`config.mk`:
```
export PLATFORM = ihp-sg13g2
export DESIGN_NAME = mem_arbiter
export DESIGN_NICKNAME = d
export VERILOG_FILES = /design/src/rtl/mem_arb_pkg.sv /design/src/rtl/mem_arb_starve_cnt.sv /design/src/rtl/mem_arbiter.sv
export SDC_FILE = /design/constraint.sdc
export NUM_CORES = 1
export LEC_CHECK = 0
export ABC_AREA = 1
export BUFFER_PORTS_ARGS = -buffer_cell sg13g2_buf_2
export CAP_MARGIN = 0
export CORE_MARGIN = 25
export CORE_UTILIZATION = 36
export DETAILED_ROUTE_END_ITERATION = 16
export GPL_TIMING_DRIVEN = 0
export PLACE_DENSITY = 0.83
export SYNTH_ARGS = -nofsm -noshare
export SYNTH_HDL_FRONTEND = slang
export SYNTH_SLANG_ARGS = --single-unit
export TNS_END_PERCENT = 1
```
`constraint.sdc`:
```
create_clock -name clk -period 1 [get_ports clk]
set_input_delay 0.2 -clock clk [delete_from_list [all_inputs] [get_ports clk]]
set_output_delay 0.2 -clock clk [all_outputs]
set_load 0.005 [all_outputs]
```
`src/rtl/mem_arb_pkg.sv`:
```
// rtl/mem_arb_pkg.sv - shared constants for the main-memory arbiter
package mem_arb_pkg;

  localparam logic ARB_P0 = 1'b0;
  localparam logic ARB_P1 = 1'b1;

  localparam int STARVE_LIMIT = 4;
  localparam int MEM_ADDR_WIDTH = 14;

  function automatic int starve_cnt_width(input int limit);
    return $clog2(limit + 1);
  endfunction

endpackage

```
`src/rtl/mem_arb_starve_cnt.sv`:
```
// rtl/mem_arb_starve_cnt.sv - saturating wait counter for the low-priority port
module mem_arb_starve_cnt
  import mem_arb_pkg::*;
#(
  parameter int LIMIT = STARVE_LIMIT
) (
  input  logic clk,
  input  logic rstn,
  input  logic req,
  input  logic gnt,
  output logic at_limit
);

  localparam int W = starve_cnt_width(LIMIT);
  localparam logic [W-1:0] LIMIT_V = W'(LIMIT);

  logic [W-1:0] cnt;

  // Any grant or a withdrawn request restarts the wait; otherwise count up and hold at the limit.
  always_ff @(posedge clk or negedge rstn) begin
    if (!rstn) begin
      cnt <= '0;
    end else if (!req || gnt) begin
      cnt <= '0;
    end else if (cnt != LIMIT_V) begin
      cnt <= cnt + 1'b1;
    end
  end

  assign at_limit = (cnt == LIMIT_V);

endmodule

```
`src/rtl/mem_arbiter.sv`:
```
// rtl/mem_arbiter.sv - two-port fixed-priority arbiter for the single-ported main memory
module mem_arbiter
  import mem_arb_pkg::*;
#(
  parameter int ADDR_WIDTH   = MEM_ADDR_WIDTH,
  parameter int STARVE_LIMIT = mem_arb_pkg::STARVE_LIMIT
) (
  input  logic                  clk,
  input  logic                  rstn,

  input  logic                  p0_req,
  input  logic                  p0_write,
  input  logic [3:0]            p0_wmask,
  input  logic [31:0]           p0_wdata,
  input  logic [ADDR_WIDTH-1:0] p0_addr,
  output logic                  p0_gnt,
  output logic                  p0_rvalid,
  output logic [31:0]           p0_rdata,

  input  logic                  p1_req,
  input  logic                  p1_write,
  input  logic [3:0]            p1_wmask,
  input  logic [31:0]           p1_wdata,
  input  logic [ADDR_WIDTH-1:0] p1_addr,
  output logic                  p1_gnt,
  output logic                  p1_rvalid,
  output logic [31:0]           p1_rdata,

  output logic                  m_write,
  output logic [3:0]            m_wmask,
  output logic [31:0]           m_wdata,
  output logic [ADDR_WIDTH-1:0] m_addr,
  input  logic [31:0]           m_rdata
);

  logic at_limit;
  logic sel;
  logic rd0_q;
  logic rd1_q;

  mem_arb_starve_cnt #(
    .LIMIT (STARVE_LIMIT)
  ) u_starve_cnt (
    .clk      (clk),
    .rstn     (rstn),
    .req      (p1_req),
    .gnt      (p1_gnt),
    .at_limit (at_limit)
  );

  // Grants are suppressed while reset is held so nothing reaches memory.
  always_comb begin
    p0_gnt = 1'b0;
    p1_gnt = 1'b0;
    if (rstn) begin
      if (at_limit && p1_req) begin
        p1_gnt = 1'b1;
      end else if (p0_req) begin
        p0_gnt = 1'b1;
      end else if (p1_req) begin
        p1_gnt = 1'b1;
      end
    end
  end

  assign sel = p1_gnt ? ARB_P1 : ARB_P0;

  always_comb begin
    m_addr  = p0_addr;
    m_wdata = p0_wdata;
    m_wmask = p0_wmask;
    if (sel == ARB_P1) begin
      m_addr  = p1_addr;
      m_wdata = p1_wdata;
      m_wmask = p1_wmask;
    end
  end

  assign m_write = (p0_gnt & p0_write) | (p1_gnt & p1_write);

  // Tag each accepted read with its port so the data one cycle later is routed back.
  always_ff @(posedge clk or negedge rstn) begin
    if (!rstn) begin
      rd0_q <= 1'b0;
      rd1_q <= 1'b0;
    end else begin
      rd0_q <= p0_gnt & ~p0_write;
      rd1_q <= p1_gnt & ~p1_write;
    end
  end

  assign p0_rvalid = rd0_q;
  assign p1_rvalid = rd1_q;
  assign p0_rdata  = rd0_q ? m_rdata : 32'h0;
  assign p1_rdata  = rd1_q ? m_rdata : 32'h0;

endmodule

```
* Yosys cells after proc, flatten, opt, wreduce, memory -nomap -nowiden
Cells that the tools add are included.
** Operators by class
- Bitwise logic cells :: 7
- Muxes and demuxes :: 15
- Equality and inequality tests :: 2
- $add $sub $neg :: 1
- Reductions and logical operators :: 4
** Operators by type and width (count)
- two-way mux 32 bit :: 3
- two-way mux 14 bit :: 1
- two-way mux 1 bit :: 8
- two-way mux 3 bit :: 2
- bitwise AND 1 bit :: 4
- two-way mux 4 bit :: 1
- adder 3 x 1 -> 3 bit, second input constant :: 1
- == test 3 bit, second input constant :: 1
- != test 3 bit, second input constant :: 1
- NOT 1 bit :: 2
- nonzero test 2 bit :: 1
- logical AND 1 bit :: 1
- logical NOT 1 bit :: 1
- logical OR 1 bit :: 1
- OR 1 bit :: 1
** Word-level totals
- Bits in registers :: 5
- Input port bits :: 138
- Word-level logic and storage cells :: 32
- Output and inout port bits :: 119

* Longest topological paths before layout
- Depth after elaboration :: 6
- Depth in mapped cells :: 9
- Depth with buffers taken out :: 6

* Modules after synthesis
Synthesis repeated with hierarchy kept, for this count alone.
** Second synthesis, totals
- Cell total of the unflattened synthesis :: 337
- Area, all modules :: 3184.3 sq um
** By module, submodules not included
- mem_arbiter :: area each 2924.8 sq um, cells an instance 321, instances 1
- mem_arb_starve_cnt :: area each 259.5 sq um, cells an instance 16, instances 1

* Worst setup path after synthesis
OpenSTA, ideal clock, no wires.
- Path kind :: register to output
- From :: register u_starve_cnt.cnt[0]
- To :: output port m_addr[0]
- Slack :: 0.073 ns
- Data arrival time :: 0.727 ns
- Buffers on the path :: 3
- Stages on the path, launching flop included :: 10
- Cells stage by stage :: dfrbpq_1 > nor2_2 > nand2_2 > nand2_2 > buf_8 > nand2_2 > buf_8 > buf_16 > nand2_2 > nand2_2
** On the way
- Cells in the longest elaborated chain, start to end :: 6
** RTL lines
- from (decl) :: line mem_arb_starve_cnt.sv:17 : logic [W-1:0] cnt;
- from (signal assigned) :: line mem_arb_starve_cnt.sv:26 : cnt <= cnt + 1'b1;
- == test 3 bit :: line mem_arb_starve_cnt.sv:30 : assign at_limit = (cnt == LIMIT_V);
- logical AND 1 bit :: line mem_arbiter.sv:56 : if (at_limit && p1_req) begin
- two-way mux 1 bit :: line mem_arbiter.sv:56
- two-way mux 1 bit :: line mem_arbiter.sv:55 : if (rstn) begin
- two-way mux 1 bit :: line mem_arbiter.sv:66 : assign sel = p1_gnt ? ARB_P1 : ARB_P0;
- two-way mux 14 bit :: line mem_arbiter.sv:72 : if (sel == ARB_P1) begin
- to (decl) :: line mem_arbiter.sv:32 : output logic [ADDR_WIDTH-1:0] m_addr,
Every way passes these cells.

* Worst setup path after layout
- From :: register u_starve_cnt.cnt[0]
- To :: output port m_addr[13]
The elaborated chain is that of the path after synthesis.

==> summary.md <==
| Metric | Value |
|---|---|
| Final WL | `roughly 17000 um` |
| Initial antenna violation count | `0` |
| Synthesized flop and latch total | `5` |
| Ranking of synthesized cells by area | `nand2_2 33%, nand2_1 17%, nand3_1 15%, inv_1 12%, dfrbpq_1 7.6%` |
| Worst vdd rail ir drop | `2.38 mV` |
| Grt total ovfl | `0` |
| Die area | `between 0.02 and 0.025 mm^2` |
| CTS H-tree depth | `1` |
| Yosys warning total | `1` |
| Final Hold Fails | `0` |
| Placed Cells | `612` |
| Syn Inst Count | `335` |
| Worst rel slew slack | `95.2%` |
| Crit Path Max Fanout | `8` |
| Status | `finished with violations` |
| Setup ws final | `-273 ps` |
| CP endpoint kind | `output pin` |
| Hold Path Class | `in2reg` |
| Inserted Clock Buffers | `3` |
| Clock Skews | `between 0.6 and 0.7 ps` |
| PwrDens | `205 mW/mm^2` |
| Critical path arrival | `between 1000 and 1500 ps` |
| Later-pin clock latency in the skew report | `150 ps` |
| Final number of max-transition violations | `0` |
| Kind of critical path | `reg2out` |
| Max-cap check violation count | `0` |
| Fin Setup TNS | `-12090 ps` |
| Post-synth top flop | `dfrbpq_1` |
| Final Wtd Congestion | `0.633` |
| Post-synth top area share | `33.5%` |
| Critical Path Start Type | `flip-flop` |
| DRC errors left | `0` |
| Synth cell types | `14` |
| Period utilisation layout | `127%` |
| Clock sink count | `5` |
| CP required | `800 ps` |
| Starting Density | `37.7%` |
| Max Root-Sink Buffers | `2` |
| Failing checks | `negative setup slack` |
| Largest net degree at the start of global routing | `9` |
| Mapped Nets | `between 400 and 500` |
| Vias in the first global route | `2845` |
| Nets | `763` |
| Post-Syn Area | `0.00322 mm^2` |
| I/O pin cnt | `257` |
| DRT Pass-1 Iters | `4` |
| N_taps | `0` |
| Drt initial violations | `250` |
| Fillers | `444` |
| Most instantiated library cell after synthesis | `nand2_2` |
| Antenna-violating nets left | `0` |
| Least-Margin Pin Slew | `~120 ps` |
| Ant. Diodes | `0` |
| First-pass GRT wire length | `between 20000 and 25000 um` |
| Pleak | `205 nW` |
| Fin crit period | `1270 ps` |
| DIE HEIGHT | `around 140 um` |
| Share of cells above drive strength 1 | `about two thirds` |
| Fin Hold WS | `165 ps` |
| Detailed-route via count | `2902` |
| GRT Overall Usage | `9.99%` |
| Post-synthesis sequential area ratio | `7.61%` |
| Vias per std cell | `roughly 4.7` |
| Die width | `between 100 and 150 um` |
| Routed len/inst | `26.6 um` |
| Clk pin slew, worst setup/hold paths | `30 ps` |
| Max-fanout violation count | `0` |
| Final HPWL from detailed placement | `about 15000 um` |
| Root Buffer | `buf_4` |
| Area Growth Syn to Fin | `95.9%` |
| PortBufs | `256` |
| Core area | `0.00853 mm^2` |
| Row count | `24` |
| Final non-filler cell total | `624` |
| Final setup violation count | `53` |
| CTS tree | `built` |
| Dominant cell type by area after synthesis | `nand2_2` |
| Fmax | `786 MHz` |
| Mapped Avg Cell Area | `9.61 um^2` |
| Synth top cells by count | `99 x nand2_2, 74 x nand2_1, 69 x inv_1` |
| RSZ-0062 raised after global routing | `yes` |
==> report_power, final <==
part / switching, mW / total [mW] / internal [mW]
combinational: 0.363 / 0.839 / 0.475
clock: 0.0480 / 0.160 / 0.112
sequential: 0.00606 / 0.294 / 0.288
==> what timing repair did <==
| action | CTS | global route |
|---|---|---|
| setup endpoints to repair | 100 | 104 |
| setup buffers | 6 | 3 |
| pin swaps | 1 | 2 |
| gates resized for setup | 65 | 19 |
| hold buffers | 0 | 0 |
==> logic make-up after synthesis <==
family | after synthesis | share of synthesized area (%)
XOR/XNOR | 1 | 0.451
AND/OR/NAND/NOR | 235 | 67.4
flip-flops | 5 | 7.61
buffers and inverters | 94 | 24.5
==> flip-flops by register name (all words and copies together) (netlist names) <==
register,cells
u_starve_cnt.cnt,3
p1_rvalid,1
p0_rvalid,1
==> critical path, cell delays in order (launching register included) <==
cell	delay (ps)
dfrbpq_2	190
nor2_2	80
nand2_2	50
nand2_2	80
nand2_2	70
buf_8	110
buf_16	90
buf_16	70
nand2_2	40
nand2_2	50
buf_2	90
==> cell usage in the layout (no fill, tap or decap) <==
cell type  Yosys  layout
inv_2          0       2
nor2_2         1       1
buf_16         5      10
buf_8          2      17
xor2_1         1       1
buf_1         13      11
nand2_2       99     104
buf_2          5     268
dfrbpq_1       5       1
buf_4          0       7
nand2_1       74      69
nor2_1         5       5
nand3_1       53      53
nand2b_1       2       2
nand4_1        1       1
inv_1         69      68
dfrbpq_2       0       4
==> final cells by class <==
type / count / area (um^2) / share of cell area [%]
multi-input cells: 236 / 2200 / 34.9
repair buffers: 286 / 2920 / 46.2
inverters: 69 / 379 / 6.01
flip-flops and latches: 5 / 252 / 4.00
plain buffers: 24 / 506 / 8.02
clock buffers: 3 / 43.5 / 0.690
clock inverters: 1 / 5.44 / 0.0863
==> worst paths after layout <==
path | depth (start not counted) | endpoint | from | slack, ps
setup / recovery | 10 | m_addr[13] | u_starve_cnt.cnt[0] | -270
setup reg to reg | 9 | u_starve_cnt.cnt[0] | u_starve_cnt.cnt[0] | 30
hold / removal | 2 | p0_rvalid | p0_write | 160
hold reg to reg | 3 | u_starve_cnt.cnt[1] | u_starve_cnt.cnt[0] | 380
max in group asynchronous | 1 | u_starve_cnt.cnt[1] | rstn | 700
min in group asynchronous | 1 | p0_rvalid | rstn | 280
==> per-stage QoR <==
| step | util (%) | cell area (um^2) | total power, mW | worst slack, ps |
|---|---|---|---|---|
| 2_1_floorplan | - | 3220 | 0.591 | 72.8 |
| 3_3_place_gp | 64.9 | 5540 | 0.992 | -208 |
| 3_5_place_dp | 66.7 | 5700 | 1.03 | -398 |
| 4_1_cts | 71.9 | 6140 | 1.26 | -270 |
| 5_1_grt | 73.9 | 6310 | 1.37 | -341 |
| 6_report | 73.9 | 6310 | 1.29 | -273 |
==> layer usage <==
layer,up-vias,wire length [um],track usage (%)
Metal1,1555,-,-
Metal2,1292,8280,22.8
Metal3,55,8110,17.6
Metal4,0,229,0
Metal5,-,0,0
(Power assumes the default switching activity.)
